## src/rtl/regarb_pkg.sv

```systemverilog
// +--------------------------------------------------------------------------+
// | regarb_pkg : shared widths and request/stage types for the write arbiter |
// | Revision   : 1.0                                                         |
// +--------------------------------------------------------------------------+
`default_nettype none

package regarb_pkg;

  localparam int REGARB_NUM_REGS = 32;
  localparam int REGARB_IDX_W    = $clog2(REGARB_NUM_REGS);
  localparam int REGARB_DATA_W   = 32;

  typedef struct packed {
    logic [REGARB_IDX_W-1:0]  idx;
    logic [REGARB_DATA_W-1:0] data;
  } wr_req_t;

  typedef struct packed {
    logic                     valid;
    logic [REGARB_IDX_W-1:0]  idx;
    logic [REGARB_DATA_W-1:0] data;
  } wr_stage_t;

endpackage : regarb_pkg

`default_nettype wire

```

## src/rtl/regarb_picker.sv

```systemverilog
// +--------------------------------------------------------------------------+
// | regarb_picker : 2-way one-hot grant; REGARB_ROUND_ROBIN_EN selects        |
// |                 round-robin, otherwise fixed priority to requester 0     |
// | Revision      : 1.0                                                      |
// +--------------------------------------------------------------------------+
`default_nettype none

module regarb_picker (
  input  logic valid0,
  input  logic valid1,
  input  logic hold,
`ifdef REGARB_ROUND_ROBIN_EN
  input  logic last_grant,
`endif
  output logic grant0,
  output logic grant1
);

  always_comb begin
    grant0 = 1'b0;
    grant1 = 1'b0;
    if (!hold) begin
      if (valid0 && valid1) begin
`ifdef REGARB_ROUND_ROBIN_EN
        // last_grant=1 means requester 1 won most recently, so 0 goes next
        grant0 = last_grant;
        grant1 = ~last_grant;
`else
        grant0 = 1'b1;
`endif
      end else begin
        grant0 = valid0;
        grant1 = valid1;
      end
    end
  end

endmodule : regarb_picker

`default_nettype wire

```

## src/rtl/regfile_write_arbiter.sv

```systemverilog
// +--------------------------------------------------------------------------+
// | regfile_write_arbiter : shares the register file write port between two  |
// |   writeback sources via a one-deep write stage with read bypass.         |
// |   Optional macro: REGARB_ROUND_ROBIN_EN (round-robin conflict grant).    |
// | Revision : 1.0                                                           |
// +--------------------------------------------------------------------------+
`default_nettype none

module regfile_write_arbiter
  import regarb_pkg::*;
#(
  parameter  int NUM_REGS = REGARB_NUM_REGS,
  parameter  int DATA_W   = REGARB_DATA_W,
  localparam int IDX_W    = $clog2(NUM_REGS)
) (
  input  logic                clk,
  input  logic                rst_n,
  input  logic                req0_valid,
  input  logic [IDX_W-1:0]    req0_idx,
  input  logic [DATA_W-1:0]   req0_data,
  output logic                req0_ready,
  input  logic                req1_valid,
  input  logic [IDX_W-1:0]    req1_idx,
  input  logic [DATA_W-1:0]   req1_data,
  output logic                req1_ready,
  input  logic                hold,
  output logic [IDX_W-1:0]    select_w,
  output logic [DATA_W-1:0]   data_write,
  output logic                write,
  input  logic [IDX_W-1:0]    rd_sel_a,
  input  logic [IDX_W-1:0]    rd_sel_b,
  input  logic [DATA_W-1:0]   rf_data_a,
  input  logic [DATA_W-1:0]   rf_data_b,
  output logic [DATA_W-1:0]   byp_data_a,
  output logic [DATA_W-1:0]   byp_data_b,
  output logic [NUM_REGS-1:0] pending_mask
);

  wr_req_t   req0;
  wr_req_t   req1;
  wr_req_t   req_sel;
  wr_stage_t stage;
  logic      grant0;
  logic      grant1;
  logic      block;
  logic      xfer;

  assign req0  = '{idx: req0_idx, data: req0_data};
  assign req1  = '{idx: req1_idx, data: req1_data};

  // Grants must vanish the instant reset asserts, not at the next edge
  assign block = hold | ~rst_n;

`ifdef REGARB_ROUND_ROBIN_EN
  logic last_grant;

  always_ff @(posedge clk or negedge rst_n) begin
    if (!rst_n) begin
      last_grant <= 1'b1;
    end else if (xfer) begin
      last_grant <= grant1;
    end
  end

  regarb_picker u_picker (
    .valid0     (req0_valid),
    .valid1     (req1_valid),
    .hold       (block),
    .last_grant (last_grant),
    .grant0     (grant0),
    .grant1     (grant1)
  );
`else
  regarb_picker u_picker (
    .valid0 (req0_valid),
    .valid1 (req1_valid),
    .hold   (block),
    .grant0 (grant0),
    .grant1 (grant1)
  );
`endif

  assign req0_ready = grant0;
  assign req1_ready = grant1;
  assign xfer       = (req0_valid & grant0) | (req1_valid & grant1);
  assign req_sel    = grant1 ? req1 : req0;

  // The stage drains every cycle; only the valid bit tracks occupancy
  always_ff @(posedge clk or negedge rst_n) begin
    if (!rst_n) begin
      stage <= '0;
    end else begin
      stage.valid <= xfer;
      if (xfer) begin
        stage.idx  <= req_sel.idx;
        stage.data <= req_sel.data;
      end
    end
  end

  assign write      = stage.valid;
  assign select_w   = stage.idx;
  assign data_write = stage.data;

  assign byp_data_a = (stage.valid && (rd_sel_a == stage.idx)) ? stage.data : rf_data_a;
  assign byp_data_b = (stage.valid && (rd_sel_b == stage.idx)) ? stage.data : rf_data_b;

  always_comb begin
    pending_mask = '0;
    if (stage.valid) begin
      pending_mask[stage.idx] = 1'b1;
    end
  end

endmodule : regfile_write_arbiter

`default_nettype wire

```

## config.mk

```make
export PLATFORM = ihp-sg13g2
export DESIGN_NAME = regfile_write_arbiter
export DESIGN_NICKNAME = d
export VERILOG_FILES = /design/src/rtl/regarb_pkg.sv /design/src/rtl/regarb_picker.sv /design/src/rtl/regfile_write_arbiter.sv
export SDC_FILE = /design/constraint.sdc
export NUM_CORES = 1
export LEC_CHECK = 0
export BUFFER_PORTS_ARGS = -buffer_cell sg13g2_buf_4
export CORE_AREA = 17 17 130 217
export DETAILED_ROUTE_END_ITERATION = 7
export DIE_AREA = 0 0 147 234
export PLACE_DENSITY = 0.54
export SYNTH_ARGS = -nofsm -noshare
export SYNTH_HDL_FRONTEND = slang
export SYNTH_SLANG_ARGS = --single-unit
```

## constraint.sdc

```tcl
create_clock -name clk -period 3.1 [get_ports clk]
set_clock_uncertainty 0.05 [all_clocks]
set_input_delay 0.62 -clock clk [delete_from_list [all_inputs] [get_ports clk]]
set_output_delay 0.62 -clock clk [all_outputs]
set_load 0.02 [all_outputs]
```

## ihp-sg13g2_excerpts/config.mk

```make
# Excerpt of ihp-sg13g2/config.mk
# A value set with ?= is a default, which the design's own settings replace.
export DONT_USE_CELLS += \
sg13g2_lgcp_1 \
sg13g2_sighold \
sg13g2_slgcp_1 \
sg13g2_dfrbp_2
export CORE_MARGIN ?= 17.5
export PLACE_DENSITY ?= 0.65
export MIN_ROUTING_LAYER    ?= Metal2
export MAX_ROUTING_LAYER    ?= Metal5
```

## ihp-sg13g2_excerpts/tech.lef

```lef
# Excerpt of ihp-sg13g2/lef/sg13g2_tech.lef
LAYER Metal1
  TYPE ROUTING ;
  DIRECTION HORIZONTAL ;
  PITCH 0.42 ;
  WIDTH 0.16 ;
END Metal1
LAYER Metal2
  TYPE ROUTING ;
  DIRECTION VERTICAL ;
  PITCH 0.48 ;
  WIDTH 0.20 ;
END Metal2
LAYER Metal3
  TYPE ROUTING ;
  DIRECTION HORIZONTAL ;
  PITCH 0.42 ;
  WIDTH 0.20 ;
END Metal3
LAYER Metal4
  TYPE ROUTING ;
  DIRECTION VERTICAL ;
  PITCH 0.48 ;
  WIDTH 0.20 ;
END Metal4
LAYER Metal5
  TYPE ROUTING ;
  DIRECTION HORIZONTAL ;
  PITCH 0.42 ;
  WIDTH 0.20 ;
END Metal5
# Excerpt of ihp-sg13g2/lef/sg13g2_stdcell.lef
SITE CoreSite
  CLASS CORE ;
  SIZE 0.48 BY 3.78 ;
END CoreSite
```

## ihp-sg13g2_excerpts/setRC.tcl

```tcl
# Excerpt of ihp-sg13g2/setRC.tcl
# Resistance in kohm and capacitance in pF, per um of wire. Final timing uses extracted values instead.
set_layer_rc -layer Metal2 -resistance 2.53519E-03 -capacitance 1.69121E-04
set_layer_rc -layer Metal3 -resistance 1.54329E-03 -capacitance 1.82832E-04
set_layer_rc -layer Metal4 -resistance 6.31424E-04 -capacitance 1.66454E-04
set_layer_rc -layer Metal5 -resistance 6.84051E-04 -capacitance 8.57431E-05
set_wire_rc -signal -resistance 2.07259E-03 -capacitance 1.73072E-04
set_wire_rc -clock -resistance 2.48603E-03 -capacitance 1.44812E-04
```

## ihp-sg13g2_excerpts/cells.lib

```liberty
/* Excerpt of the cell library that the flow read, with its values unchanged. Cells: for some kinds
   of gate, the type with the most total area after synthesis (run 1). Some cells of the worst setup
   path after layout (run 1) are included. Delay tables are given for some arcs of that path, cut to
   the rows and columns near its slews and loads. Where several tables fit an arc's edges, the
   slowest sets its delay; tables that set no delay on this path are left out. Everything else is
   left out. */
/* ihp-sg13g2/lib/sg13g2_stdcell_typ_1p20V_25C.lib */
library (sg13g2_stdcell_typ_1p20V_25C) {
  delay_model : table_lookup;
  capacitive_load_unit (1,pf);
  leakage_power_unit : "1pW";
  time_unit : "1ns";
  voltage_unit : "1V";
  input_threshold_pct_fall : 50;
  input_threshold_pct_rise : 50;
  nom_temperature : 25;
  nom_voltage : 1.2;
  output_threshold_pct_fall : 50;
  output_threshold_pct_rise : 50;
  slew_lower_threshold_pct_fall : 20;
  slew_lower_threshold_pct_rise : 20;
  slew_upper_threshold_pct_fall : 80;
  slew_upper_threshold_pct_rise : 80;
  operating_conditions (sg13g2_stdcell_typ_1p20V_25C) {
    process : 1;
    temperature : 25;
    voltage : 1.2;
  }
  lu_table_template (TIMING_DELAY_7x7ds1) {
    variable_1 : input_net_transition;
    variable_2 : total_output_net_capacitance;
  }
  cell (sg13g2_a22oi_1) {
    area : 10.8486;
    cell_leakage_power : 138.865;
    pin (Y) {
      direction : "output";
      function : "!((A1*A2)+(B1*B2))";
    }
    pin (A1) {
      direction : "input";
      capacitance : 0.00310361;
      rise_capacitance : 0.00308057;
      fall_capacitance : 0.00312665;
    }
    pin (A2) {
      direction : "input";
      capacitance : 0.00309569;
      rise_capacitance : 0.00314706;
      fall_capacitance : 0.00304433;
    }
    pin (B1) {
      direction : "input";
      capacitance : 0.00303787;
      rise_capacitance : 0.00317505;
      fall_capacitance : 0.0029007;
    }
    pin (B2) {
      direction : "input";
      capacitance : 0.00301539;
      rise_capacitance : 0.00307879;
      fall_capacitance : 0.002952;
    }
  }
  cell (sg13g2_and3_1) {
    area : 12.7008;
    pin (X) {
      direction : "output";
      function : "(A*B*C)";
      timing () {
        related_pin : "B";
        timing_sense : positive_unate;
        timing_type : combinational;
        cell_rise (TIMING_DELAY_7x7ds1) {
          index_1 ("0.0966, 0.174");
          index_2 ("0.0234, 0.039, 0.0648, 0.108");
          values ( \
            "0.205969, 0.250111, 0.321909, 0.441341", \
            "0.230409, 0.27465, 0.346648, 0.466386" \
          );
        }
      }
    }
    pin (A) {
      direction : "input";
      capacitance : 0.00253572;
      rise_capacitance : 0.0025286;
      fall_capacitance : 0.00254283;
    }
    pin (B) {
      direction : "input";
      capacitance : 0.00251441;
      rise_capacitance : 0.00255653;
      fall_capacitance : 0.00247229;
    }
    pin (C) {
      direction : "input";
      capacitance : 0.00252248;
      rise_capacitance : 0.00257661;
      fall_capacitance : 0.00246835;
    }
  }
  cell (sg13g2_buf_2) {
    area : 9.072;
    pin (X) {
      direction : "output";
      function : "A";
      timing () {
        related_pin : "A";
        timing_sense : positive_unate;
        timing_type : combinational;
        cell_rise (TIMING_DELAY_7x7ds1) {
          index_1 ("0.174, 0.3294, 0.6408");
          index_2 ("0.001, 0.0468");
          values ( \
            "0.117733, 0.190429", \
            "0.152792, 0.229717", \
            "0.200937, 0.287749" \
          );
        }
      }
    }
    pin (A) {
      direction : "input";
      capacitance : 0.00261926;
      rise_capacitance : 0.002663;
      fall_capacitance : 0.00257552;
    }
  }
  cell (sg13g2_dfrbpq_1) {
    area : 48.9888;
    cell_leakage_power : 510.516;
    pin (Q) {
      direction : "output";
      function : "IQ";
    }
    pin (CLK) {
      direction : "input";
      capacitance : 0.00276968;
      rise_capacitance : 0.00296935;
      fall_capacitance : 0.00253673;
    }
    pin (D) {
      direction : "input";
      capacitance : 0.00141962;
      rise_capacitance : 0.00140953;
      fall_capacitance : 0.00142972;
    }
    pin (RESET_B) {
      direction : "input";
      capacitance : 0.00508666;
      rise_capacitance : 0.00509659;
      fall_capacitance : 0.00507838;
    }
    ff (IQ,IQN) {
      clear : "RESET_B'";
      clocked_on : "CLK";
      next_state : "D";
    }
  }
  cell (sg13g2_mux2_1) {
    area : 18.144;
    cell_leakage_power : 246.339;
    pin (X) {
      direction : "output";
      function : "(!S*A0)+(S*A1)";
      timing () {
        related_pin : "S";
        timing_sense : negative_unate;
        timing_type : combinational;
        when : "(A0 * !A1)";
        cell_fall (TIMING_DELAY_7x7ds1) {
          index_1 ("0.0186, 0.0966");
          index_2 ("0.001, 0.0234, 0.039");
          values ( \
            "0.138607, 0.204684, 0.240811", \
            "0.171992, 0.237997, 0.274246" \
          );
        }
      }
    }
    pin (A0) {
      direction : "input";
      capacitance : 0.00278055;
      rise_capacitance : 0.00282301;
      fall_capacitance : 0.00273808;
    }
    pin (A1) {
      direction : "input";
      capacitance : 0.00288461;
      rise_capacitance : 0.0029269;
      fall_capacitance : 0.00284232;
    }
    pin (S) {
      direction : "input";
      capacitance : 0.00505031;
      rise_capacitance : 0.00509659;
      fall_capacitance : 0.00500403;
    }
  }
  cell (sg13g2_nor4_1) {
    area : 10.8864;
    pin (Y) {
      direction : "output";
      function : "!(A+B+C+D)";
      timing () {
        related_pin : "A";
        timing_sense : negative_unate;
        timing_type : combinational;
        cell_rise (TIMING_DELAY_7x7ds1) {
          index_1 ("0.0186, 0.0966");
          index_2 ("0.001, 0.0234, 0.039");
          values ( \
            "0.11587, 0.382602, 0.56597", \
            "0.141161, 0.408673, 0.592505" \
          );
        }
      }
    }
    pin (A) {
      direction : "input";
      capacitance : 0.00298675;
      rise_capacitance : 0.0029524;
      fall_capacitance : 0.00302109;
    }
    pin (B) {
      direction : "input";
      capacitance : 0.003003;
      rise_capacitance : 0.00299387;
      fall_capacitance : 0.00301212;
    }
    pin (C) {
      direction : "input";
      capacitance : 0.00297233;
      rise_capacitance : 0.00298617;
      fall_capacitance : 0.00295848;
    }
    pin (D) {
      direction : "input";
      capacitance : 0.00283259;
      rise_capacitance : 0.00292446;
      fall_capacitance : 0.00274073;
    }
  }
  cell (sg13g2_o21ai_1) {
    area : 9.072;
    cell_leakage_power : 126.64;
    pin (Y) {
      direction : "output";
      function : "!((A1+A2)*B1)";
    }
    pin (A1) {
      direction : "input";
      capacitance : 0.00337155;
      rise_capacitance : 0.00346418;
      fall_capacitance : 0.00327892;
    }
    pin (A2) {
      direction : "input";
      capacitance : 0.0033406;
      rise_capacitance : 0.00352754;
      fall_capacitance : 0.00315366;
    }
    pin (B1) {
      direction : "input";
      capacitance : 0.00320963;
      rise_capacitance : 0.00329962;
      fall_capacitance : 0.00311964;
    }
  }
  cell (sg13g2_xor2_1) {
    area : 14.5152;
    pin (X) {
      direction : "output";
      function : "(A^B)";
      timing () {
        related_pin : "B";
        timing_sense : positive_unate;
        timing_type : combinational;
        when : "!A";
        cell_fall (TIMING_DELAY_7x7ds1) {
          index_1 ("0.0186, 0.0966");
          index_2 ("0.001, 0.0234");
          values ( \
            "0.0809645, 0.141876", \
            "0.112178, 0.174534" \
          );
        }
      }
    }
    pin (A) {
      direction : "input";
      capacitance : 0.00574527;
      rise_capacitance : 0.00581365;
      fall_capacitance : 0.00567688;
    }
    pin (B) {
      direction : "input";
      capacitance : 0.00513561;
      rise_capacitance : 0.00521677;
      fall_capacitance : 0.00505445;
    }
  }
}
```

# After elaboration in Yosys (flattened, before gate mapping)
# Index checks and enable logic that the tools add are counted.
[op_classes]
bitwise_logic = 5
reduce_logical = 4
order_cmp = 2
muxes = 10
eq_ne = 2
[ops]
columns = ["cell", "n"]
rows = [
  ["32-bit two-way mux", 3],
  ["37-bit two-way mux", 1],
  ["5-bit == test", 2],
  ["5-bit by 6-bit < comparator with 1-bit output, second input constant", 1],
  ["1-bit demux with 5-bit select", 1],
  ["5-bit by 1-bit >= comparator with 1-bit output, second input constant", 1],
  ["1-bit two-way mux", 5],
  ["1-bit logical AND", 4],
  ["1-bit bitwise AND", 2],
  ["1-bit OR", 2],
  ["1-bit inverter", 1],
]
[word_totals]
out_inout_bits = 136
ff_bits = 38

# Depth between registers and ports, before layout
# Gate-level depths: netlist (run 1).
[logic_depth]
word_depth = 5
ltp_mapped = 7
ltp_nobuf = 4

# By module
# Synthesis (run 1) repeated with hierarchy kept, for this count alone.
[unflattened]
hier_cells = 349
area_unflattened_um2 = 5464.9
[by_module_without_submodules]
columns = ["module", "seq_area_each_um2", "area_per_inst_um2", "cells_each", "n_inst"]
rows = [
  ["regfile_write_arbiter", 1861.6, 5432.3, 346, 1],
  ["regarb_picker", 0.0, 32.7, 3, 1],
]

# Worst setup path after synthesis (run 1)
# OpenSTA, ideal clock, no wires.
[synth_timing]
path_kind = "input to output"
from = "input port rd_sel_b[0]"
to = "output port byp_data_b[10]"
setup_slack_ns = 1.048
arrival_ns = 1.382
n_path_buf = 2
path_stages = 6
cell_sequence = "xor2_1 > nor4_1 > and3_1 > buf_8 > buf_16 > mux2_1"
[synth_via]
elab_chain_cells = 3
[synth_rtl]
columns = ["element", "line", "text"]
rows = [
  ["start, declared", "regfile_write_arbiter.sv:31", "input logic [IDX_W-1:0] rd_sel_b,"],
  ["5-bit == test", "regfile_write_arbiter.sv:106", "assign byp_data_b = (stage.valid && (rd_sel_b == stage.idx)) ? stage.data : rf_data_b;"],
  ["1-bit logical AND", "regfile_write_arbiter.sv:106", ""],
  ["32-bit two-way mux", "regfile_write_arbiter.sv:106", ""],
  ["end, declared", "regfile_write_arbiter.sv:35", "output logic [DATA_W-1:0] byp_data_b,"],
]
# No other way between the ends.

# Worst setup path in the final report (run 1)
[layout_timing]
from = "input port rd_sel_b[0]"
to = "output port byp_data_b[17]"
# The elaborated chain is that of the path after synthesis.

# Use of the excerpt's cells after synthesis (run 1)
[synth_cells_by_type]
columns = ["cell_type", "n", "area_um2"]
rows = [
  ["dfrbpq_1", 38, 1861.6],
  ["mux2_1", 62, 1124.9],
  ["a22oi_1", 37, 401.4],
  ["o21ai_1", 38, 344.7],
  ["xor2_1", 8, 116.1],
  ["buf_2", 5, 45.4],
  ["and3_1", 2, 25.4],
  ["nor4_1", 2, 21.8],
  ["types not in the excerpt (12)", 112, 1088.6],
  ["total", 304, 5029.9],
]

# Slew, load and delay along the final worst setup path (run 1)
# Extracted parasitics: loads include the wires, and delays are computed at the effective capacitance, not at the whole load.
[layout_launch]
path_kind = "input to output"
port_arrival_ns = 0.6200
[layout_arcs]
columns = ["cell_type", "arc", "edges", "wire_delay_in_ns", "in_slew_ns", "fanout", "load_cap_pF", "cell_delay_ns"]
rows = [
  ["buf_4", "A to X", "fall to fall", 0.0001, 0.0001, 1, 0.0057, 0.0568],
  ["xor2_1", "B to X", "fall to fall", 0.0000, 0.0191, 1, 0.0049, 0.0917],
  ["nor4_1", "A to Y", "fall to rise", 0.0000, 0.0670, 1, 0.0044, 0.1716],
  ["and3_1", "B to X", "rise to rise", 0.0000, 0.1355, 8, 0.0640, 0.3306],
  ["buf_2", "A to X", "rise to rise", 0.0006, 0.2665, 8, 0.0467, 0.2127],
  ["buf_4", "A to X", "rise to rise", 0.0017, 0.1046, 8, 0.0548, 0.1596],
  ["mux2_1", "S to X", "rise to fall", 0.0017, 0.0710, 1, 0.0054, 0.1741],
  ["buf_4", "A to X", "fall to fall", 0.0000, 0.0419, 1, 0.0250, 0.0902],
]
[layout_capture]
arrival_ns = 1.9119
required_time_ns = 2.4300
setup_slack_ns = 0.5181

==> results of run 1 <==
worst reg2reg max path: cells and delay by family (launching register included):
kind / cells / stage delay, ns
buffers and inverters: 2 / 0.28
DFF: 1 / 0.18
AOI/OAI and AO/OA: 1 / 0.09
metal layers:
metal	vias up	part of all wire, %	wire length (um)	track usage, %
Metal1	1705	-	-	-
Metal4	0	0.66	137	0
Metal5	-	0	0	0
Metal2	1392	57	11800	21.1
Metal3	29	43	8920	12.2
cells by family (layout without fill, tap and decap cells):
| logic type | count (synthesis) | after routing | synth area share (%) |
|---|---|---|---|
| AOI/OAI and AO/OA | 75 | 75 | 14.8 |
| xor gates and xnor gates | 10 | 10 | 2.89 |
| buffers and inverters | 62 | 371 | 13.4 |
| DFF | 38 | 38 | 37.0 |
| muxes | 64 | 64 | 23.2 |
| and+or+nand+nor | 55 | 55 | 8.69 |
power by group:
group / switching, mW / internal (mW)
sequential: 0.0610 / 0.762
clock: 0.133 / 0.215
combinational: 0.217 / 0.280
Yosys cell counts:
library cell,number
a22oi_1,37
and2_1,2
and3_1,2
buf_1,9
buf_16,6
buf_2,5
buf_4,1
buf_8,3
dfrbpq_1,38
inv_1,38
mux2_1,62
mux2_2,2
nand2_1,6
nand3_1,6
nor2_1,34
nor2b_1,3
nor4_1,2
o21ai_1,38
xnor2_1,2
xor2_1,8
layout make-up:
class / instances / area (sq um)
clock buffer: 9 / 212
clock inverter: 2 / 10.9
fill: 1350 / 12800
inverter: 38 / 207
multi-input combinational: 204 / 2490
sequential: 38 / 1860
timing repair buffer: 322 / 4450
path summary, 6_finish.rpt:
path / from / end / slack, ns / depth (start not counted)
worst max-delay path: rd_sel_b[0] / byp_data_b[17] / 0.52 / 8
worst min-delay path: data_write[20] / data_write[20] / 0.28 / 2
worst max register to register: select_w[3] / select_w[3] / 2.37 / 3
worst min register to register: data_write[20] / data_write[20] / 0.28 / 2
max in group asynchronous: rst_n / select_w[4] / 1.83 / 3
min in group asynchronous: rst_n / data_write[16] / 0.59 / 1
metrics by stage:
stage                     instance area (sq um)  util, %  hold WS [ns]  total power, mW
after global routing                       9240     41.9         0.299             1.75
after detailed placement                   9020     40.8         0.274             1.33
after global placement                     9020     40.8         0.269             1.33
after CTS                                  9240     41.9         0.282             1.69
after floorplan                            5030        -         0.306             1.02
final                                      9240     41.9         0.276             1.67
sequential cells by signal, summed over array words and instances (netlist names):
register / count
data_write: 32
write: 1
select_w: 5
layout by cell type, fill, tap and decap left out, types with 8 or more instances in the layout:
| cell type | instances |
|---|---|
| buf_1 | 30 |
| nor2_1 | 34 |
| buf_8 | 10 |
| o21ai_1 | 38 |
| xor2_1 | 8 |
| inv_1 | 40 |
| dfrbpq_1 | 38 |
| a22oi_1 | 37 |
| mux2_1 | 62 |
| buf_4 | 289 |
==> out/qor.yml, run 1 <==
run_status:
  status: "finished, final reports clean"
setup_path:
  crit_family: "buffers and inverters"
  critical_path_class: "in -> out"
  cp-start-kind: "primary input"
  crit_path_top_delay_cell: "and3_1"
  crit_arrival_ns: 1.91
  required_ns: 2.43
  cp.buffers_inverters: 4
  worstPathCellList: "buf_4, xor2_1, nor4_1, and3_1, buf_2, buf_4, mux2_1, buf_4"
  cp_slowest_stage_delay_ns: 0.33
  crit_path_frequent_cell: "buf_4"
  critPathCaptureType: "primary output"
  critPathMaxFanout: 8
pwr:
  p_leak_nw: 894
  ir_drop_mv: 2.61
  power.density_nw_per_um2: 181
place:
  gp_congestion: 0.645
  dp_hpwl_um: 18600
  place_inst: 602
  io_buffers: 288
  dp_slack_ns: 0.499
logic_synthesis:
  ys_ff_latch: 38
  synthesis.area_sq_um: 5030
  synth.distinct_cells: 20
  synth_top_area_cell: "dfrbpq_1"
  ys_seq_area_share_pct: 37.0
  yosysWarnings: 1
  avgSynthCellArea_sq_um: 16.6
  synth_top_cell_area_share_pct: 37.0
  netlist_instances: 304
  yosys-top-cells-area: "dfrbpq_1, mux2_1, a22oi_1"
  syn_nets: 457
layout:
  num-nets-final: 766
  antenna_cells: 0
  drive_above_1_share_pct: 49.4
  layoutNonFillerInstCount: 613
  area_delta_synth_final_pct: 83.7
hold_path:
  hold_class: "reg -> reg"
timing:
  fin_tns_setup_ns: 0
  slew_headroom_pct: 86.7
  hold_viol_final: 0
  tightest_slew_ns: 0.332
  fin_crit_sh_pct: 83.3
  finalSetupViolCount: 0
  slew_violations: 0
  timing.fmax_ghz: 0.387
  fin_ws_ns: 0.518
  drv_fanout: 0
  post-route-min-period_ns: 2.58
  rsz0062_at_grt: "false"
grt:
  grt_pass1_wl_um: 29300
  antenna_found_initial: 0
  groute.usage.overall_pct: 8.08
  gr-total-overflow: 0
  first_global_vias: 3399
  grt_start_max_net_pins: 9
routing:
  drt_iter0_drc: 147
  detail_route.wl_per_cell_um: 34.0
  routed_wl_um: 20800
  num_vias: 3126
  vias_per_cell: 5.10
  drc_errors: 0
  firstDrtPassIters: 4
  antenna_left: 0
clocking:
  clock_path_buffers: 2
  cts_setup_buffers: 0
  cts_hold_buf: 0
  clk_latency_ns: 0.17
  htree_levels: 3
  root_buffer: "buf_8"
  cts_tree: "done"
  cts.reportedPaths.clkPinSlew_ns: 0.03
  numCtsBuffers: 9
  cts.sinks: 38
  cts_resized: 0
floorplan:
  die_height_um: 234
  die_area_sq_um: 34400
  die_w_um: 147
  start_util_pct: 22.8
  core_area_sq_um: 22100
  io_pins: 289
  row_count: 52
  taps: 0
flow_run:
  drv_cap: 0
(Power assumes the default switching activity.)
==> run 2, diff against run 1 <==
ABC_AREA = 1   (was unset)
CORE_AREA = 17 17 136 226   (was 17 17 130 217)
DIE_AREA = 0 0 153 243   (was 0 0 147 234)
clock period = 2.3 ns   (was 3.1 ns; I/O delays follow)
==> run 2 against run 1 <==
  * Clock power is 35% higher
  * Clock-buffer cell count unchanged
  * Die area up 8.1%
  * Sequential cell count is the same
  * Total power grew 41%
  * Combinational power is 56% higher
  * Setup slack worse by 0.29 ns
  * Critical path type is now reg -> out
  * Critical endpoint is now byp_data_b[23]
==> out/qor.yml, run 2 <==
floorplan:
  die_area_sq_um: 37200  # +8.1%
  io_pins: 289  # unchanged
  die_w_um: 153  # +4.1%
  die_height_um: 243  # +3.8%
  core_area_sq_um: 24200  # +9.6%
  start_util_pct: 22.8  # +0.025 points
  row_count: 54  # +3.8%
  taps: 0  # unchanged
grt:
  groute.usage.overall_pct: 9.01  # +0.92 points
  grt_util_metal2_pct: 23.0  # +1.8 points
  grt_pass1_wl_um: 36000  # +23%
  top_usage_layer: "Metal2"
  first_global_vias: 4499  # +32%
  gr-total-overflow: 0  # unchanged
  use_metal3_pct: 14.1  # +1.9 points
  grt_use_metal4_pct: 0  # unchanged
  grt_start_max_net_pins: 9  # unchanged
  antenna_found_initial: 0  # unchanged
routing:
  drt_iter0_drc: 204  # +39%
  num_vias: 4274  # +37%
  routed_wl_um: 24600  # +18%
  metal2_length_um: 12900  # +9.5%
  wl_metal3_um: 11400  # +27%
  drc_errors: 0  # unchanged
  detail_route.wl_per_cell_um: 30.5  # -10%
  firstDrtPassIters: 4  # unchanged
  metal4_length_um: 366  # +170%
  antenna_left: 0  # unchanged
  vias_per_cell: 5.29  # +3.7%
logic_synthesis:
  ys_ff_latch: 38  # unchanged
  synthesis.area_sq_um: 5520  # +9.7%
  synth_top_area_cell: "dfrbpq_1"
  yosys-top-cells-area: "dfrbpq_1, nand2_1, nand3_1"
  synth_common_cells: "nand2_1, nand3_1, dfrbpq_1"
  synth_top_cell_area_share_pct: 33.7  # -3.3 points
  netlist_instances: 491  # +62%
  synth.distinct_cells: 17  # -15%
  synthFlopType: "dfrbpq_1"
  ys_seq_area_share_pct: 33.7  # -3.3 points
  syn_nets: 644  # +41%
  yosysWarnings: 1  # unchanged
  synth_most_common_cell: "nand2_1"
  avgSynthCellArea_sq_um: 11.2  # -32%
timing:
  slew_violations: 0  # unchanged
  post-route-min-period_ns: 2.08
  timing.fmax_ghz: 0.482
  hold_viol_final: 0  # unchanged
  slew_headroom_pct: 82.8  # -3.9 points
  finalSetupViolCount: 0  # unchanged
  fin_crit_sh_pct: 90.3
  rsz0062_at_grt: "false"
  drv_fanout: 0  # unchanged
  fin_tns_setup_ns: 0  # unchanged
  hold_ws_ns: 0.307  # +0.0314 ns
  tightest_slew_ns: 0.431  # +0.0982 ns
run_status:
  status: "finished, final reports clean"
place:
  io_buffers: 288  # unchanged
  gp_congestion: 0.638  # -1.1%
  dp_hpwl_um: 21900  # +18%
setup_path:
  critPathCaptureType: "primary output"
  critical_path_class: "reg -> out"
  critPathMaxFanout: 8  # unchanged
  crit_arrival_ns: 1.57  # -0.34 ns
  cp-start-kind: "register"
  required_ns: 1.79  # -0.64 ns
clocking:
  clk_latency_ns: 0.17  # about the same
  numCtsBuffers: 9  # unchanged
  clock_path_buffers: 2  # unchanged
  cts.reportedPaths.clkPinSlew_ns: 0.03  # about the same
  cts_setup_buffers: 0  # unchanged
  cts.sinks: 38  # unchanged
  cts_tree: "done"
  cts_hold_buf: 0  # unchanged
  cts_resized: 0  # unchanged
  htree_levels: 3  # unchanged
  root_buffer: "buf_8"
layout:
  nFillCells: 1582  # +17%
  antenna_cells: 0  # unchanged
  layout_common_cells: "buf_4, nand2_1, nand3_1"
  area_delta_synth_final_pct: 80.8
  drive_above_1_share_pct: 38.0  # -11 points
  largest_reg_flops: 32  # unchanged
  layout_commonest_cell: "buf_4"
  num-nets-final: 961  # +25%
flow_run:
  drv_cap: 0  # unchanged
pwr:
  power.density_nw_per_um2: 236  # +31%
  finalPower_mw: 2.36  # +41%
  ir_drop_mv: 2.42  # -7.2%
  p_leak_nw: 964  # +7.9%
hold_path:
  hold_class: "reg -> reg"
## run 2: changes by cell type after synthesis, moves of 3 or more
cell     before  now
nand2_1       6  216
nand3_1       6  101
mux2_1       62    0
a22oi_1      37   12
o21ai_1      38   14
inv_1        38   21
buf_1         9   19
buf_2         5   13
buf_16        6    0
buf_4         1    7
xor2_1        8    3
nor2b_1       3    0
## run 2: cell families after synthesis
logic type      share of synthesized area, %
buf+inv                                 9.10
xor+xnor                                1.84
flops                                   33.7
simple gates                            50.7
compound gates                          4.66
## run 2: path summary, 6_finish.rpt
kind	cells past startpoint	from	end	slack (ns)
min in group asynchronous	1	rst_n	data_write[30]	0.45
hold / removal	2	data_write[0]	data_write[0]	0.31
setup / recovery	9	select_w[4]	byp_data_b[23]	0.22
max in group asynchronous	3	rst_n	data_write[4]	1.21
hold reg to reg	2	data_write[0]	data_write[0]	0.31
setup reg to reg	3	select_w[2]	select_w[2]	1.57
## run 2: final cells by class
| type | count | area (sq um) | area share, % |
|---|---|---|---|
| clock buffer | 9 | 212 | 2.13 |
| clock inverter | 2 | 10.9 | 0.109 |
| inverter | 22 | 122 | 1.22 |
| multi-input combinational | 391 | 3160 | 31.6 |
| sequential | 38 | 1860 | 18.6 |
| timing repair buffer | 346 | 4620 | 46.3 |
## run 2: per-stage QoR
step	instances	cell area [sq um]	setup slack (ns)	util [%]
final	808	9980	0.224	41.3
after global routing	808	9980	0.0414	41.3
after CTS	808	9980	0.165	41.3
after detailed placement	797	9760	0.215	40.3
after global placement	796	9750	0.241	40.3
after floorplan	491	5520	0.729	-
## run 2: per-layer routing
layer	share of wire, %	vias to the layer above
Metal4	1.5	0
Metal1	-	2236
Metal2	52	1978
Metal5	0	-
Metal3	46	60
## run 2: where the power goes
| part | switching (mW) | internal (mW) |
|---|---|---|
| Combinational | 0.386 | 0.388 |
| Clock | 0.181 | 0.289 |
| Sequential | 0.0905 | 1.02 |
## run 2: critical path, cell delays in order, from the launching register on
cell	delay, ns
dfrbpq_1	0.24
buf_1	0.14
xor2_1	0.09
nor2_1	0.13
buf_1	0.19
buf_2	0.14
buf_1	0.17
nand3_1	0.12
nand2_1	0.06
buf_4	0.11
==> run 3, diff against run 2 <==
clock period = 1.85 ns   (was 2.3 ns; I/O delays follow)
==> run 3 against run 2 <==
  * Total power is 27% higher
  * First-iteration DRC count is 36% lower
  * Critical path depth is 1 lower
  * Register-to-register slack worse by 0.38 ns
  * Sequential cell count stayed put
  * Die area stayed put
  * Sequential share of layout area is 0.38 points lower
  * Clock power is 24% higher
  * Critical path type unchanged
  * Combinational power is 34% higher
  * Sequential power is 24% higher
  * Clock-buffer cell count stayed put
  * Via count hardly changed
==> out/qor.yml, run 3 (synthesis results as in run 2) <==
layout:
  fin_util_pct: 42.2  # +0.93 points
  final_cell_area_sq_um: 10200  # +2.3%
  num-nets-final: 969  # +0.83%
  area_delta_synth_final_pct: 84.9
  seqCellArea_sq_um: 1870  # +0.19%
  layout_commonest_cell: "buf_4"
  multi_input_area_sq_um: 3170  # +0.34%
  nFillCells: 1572  # -0.63%
  antenna_cells: 0  # unchanged
  largest_reg_flops: 32  # unchanged
  drive_above_1_share_pct: 40.2  # +2.2 points
  layout_common_cells: "buf_4, nand2_1, nand3_1"
place:
  dp_hpwl_um: 22300  # +1.8%
  dp_slack_ns: -0.0636  # -0.279 ns
  post_dp_cell_area_sq_um: 9920  # +1.6%
  gp_congestion: 0.607  # -4.8%
  io_buffers: 288  # unchanged
setup_path:
  crit_family: "simple AND/OR/NAND/NOR gates"
  reg2reg_to: "select_w[1]"
  required_ns: 1.43  # -0.36 ns
  critPathCaptureType: "primary output"
  worstPathCellList: "xnor2_1, nand2_1, nor2_2, nand2_2, buf_1, nand2_1, nand2_1, buf_4"
  r2r_slack_ns: 1.19  # -0.38 ns
  cp_slowest_stage_delay_ns: 0.25  # about the same
  critical_path_class: "reg -> out"
  critPathMaxFanout: 7  # -1
  crit_arrival_ns: 1.30  # -0.27 ns
  crit_path_frequent_cell: "nand2_1"
  cp-start-kind: "register"
  cp.buffers_inverters: 2  # -3
  r2r_cells: 3  # unchanged
  crit-reg2reg-launch: "select_w[1]"
  crit_path_top_delay_cell: "dfrbpq_1"
clocking:
  numCtsBuffers: 9  # unchanged
  cts.reportedPaths.clkPinSlew_ns: 0.03  # about the same
  htree_levels: 3  # unchanged
  cts.sinks: 38  # unchanged
  root_buffer: "buf_8"
  clk_latency_ns: 0.17  # about the same
  cts_hold_buf: 0  # unchanged
  cts_tree: "done"
  clock_path_buffers: 2  # unchanged
floorplan:
  io_pins: 289  # unchanged
  core_area_sq_um: 24200  # unchanged
  die_w_um: 153  # unchanged
  taps: 0  # unchanged
  die_area_sq_um: 37200  # unchanged
  die_height_um: 243  # unchanged
  start_util_pct: 22.8  # unchanged
  row_count: 54  # unchanged
timing:
  hold_viol_final: 0  # unchanged
  fin_ws_ns: 0.127  # -0.0968 ns
  slew_violations: 0  # unchanged
  tightest_slew_ns: 0.540  # +0.109 ns
  timing.fmax_ghz: 0.580
  post-route-min-period_ns: 1.72
  finalSetupViolCount: 0  # unchanged
  slew_headroom_pct: 78.5  # -4.4 points
  fin_crit_sh_pct: 93.1
  drv_fanout: 0  # unchanged
  rsz0062_at_grt: "false"
  fin_tns_setup_ns: 0  # unchanged
  hold_ws_ns: 0.302  # -0.00496 ns
routing:
  antenna_left: 0  # unchanged
  drc_errors: 0  # unchanged
  vias_per_cell: 5.24  # -0.96%
  drt_iter0_drc: 131  # -36%
  detail_route.wl_per_cell_um: 31.2  # +2.3%
  firstDrtPassIters: 4  # unchanged
  num_vias: 4275  # +0.023%
  routed_wl_um: 25400  # +3.3%
run_status:
  status: "finished, final reports clean"
grt:
  first_global_vias: 4461  # -0.84%
  grt_start_max_net_pins: 9  # unchanged
  groute.usage.overall_pct: 9.11  # +0.10 points
  antenna_found_initial: 0  # unchanged
  gr-total-overflow: 0  # unchanged
  grt_pass1_wl_um: 36200  # +0.62%
hold_path:
  hold_end: "data_write[21]"
  min_from: "data_write[21]"
  hold_class: "reg -> reg"
  min_delay_path_depth: 2  # unchanged
flow_run:
  drv_cap: 0  # unchanged
pwr:
  p_leak_nw: 956  # -0.90%
  ir_drop_mv: 6.60  # +170%
  power.density_nw_per_um2: 294  # +24%
## run 3: cell types whose count changed in the layout (fill, tap and decap cells not counted), sizes merged
cell	before	now
buf	355	363
## run 3: where the power goes
group,total (mW),switching (mW),internal (mW)
clock,0.586,0.225,0.360
sequential,1.38,0.108,1.27
combinational,1.04,0.502,0.534
## run 3: repair_timing
| action | 4_1_cts | 5_1_grt |
|---|---|---|
| setup endpoints to repair | 20 | 47 |
| resized for setup | 2 | 7 |
| setup buffers | 1 | 2 |
| pin swaps | 1 | 2 |
## run 3: worst max-delay path by stage
stage / endpoint / start / slack, ns / depth (start not counted)
after floorplan: byp_data_b[10] / select_w[3] / 0.46 / 8
after global placement: select_w[4] / rst_n / -0.07 / 8
after detailed placement: select_w[4] / rst_n / -0.06 / 8
after CTS: byp_data_b[25] / select_w[2] / 0.02 / 9
after global routing: byp_data_a[0] / select_w[2] / 0.00004 / 8
final: byp_data_a[12] / select_w[2] / 0.13 / 8
## run 3: worst register-to-register path: stages (launching register included)
cell and delay [ns]:
dfrbpq_1 0.21, buf_1 0.16, nand2_1 0.08, nand3_1 0.05
## run 3: per-layer routing
metal / track usage [%] / up-vias / routed length, um
Metal5: 0 / - / 0
Metal4: 0.185 / 0 / 354
Metal3: 13.9 / 43 / 11300
Metal2: 23.6 / 1982 / 13700
Metal1: - / 2250 / -
## run 3: through the flow
stage | std cells | total power [mW]
2_1_floorplan | 491 | 1.76
5_1_grt | 816 | 3.14
3_5_place_dp | 802 | 2.42
4_1_cts | 814 | 3.02
6_report | 816 | 3.00
3_3_place_gp | 801 | 2.41
## run 3: layout make-up
class | instances | area share, %
clock inverters | 2 | 0.107
repair buffers | 354 | 47.3
multi-input cells | 391 | 31.0
inverters | 22 | 1.19
clock buffers | 9 | 2.08
flip-flops and latches | 38 | 18.3
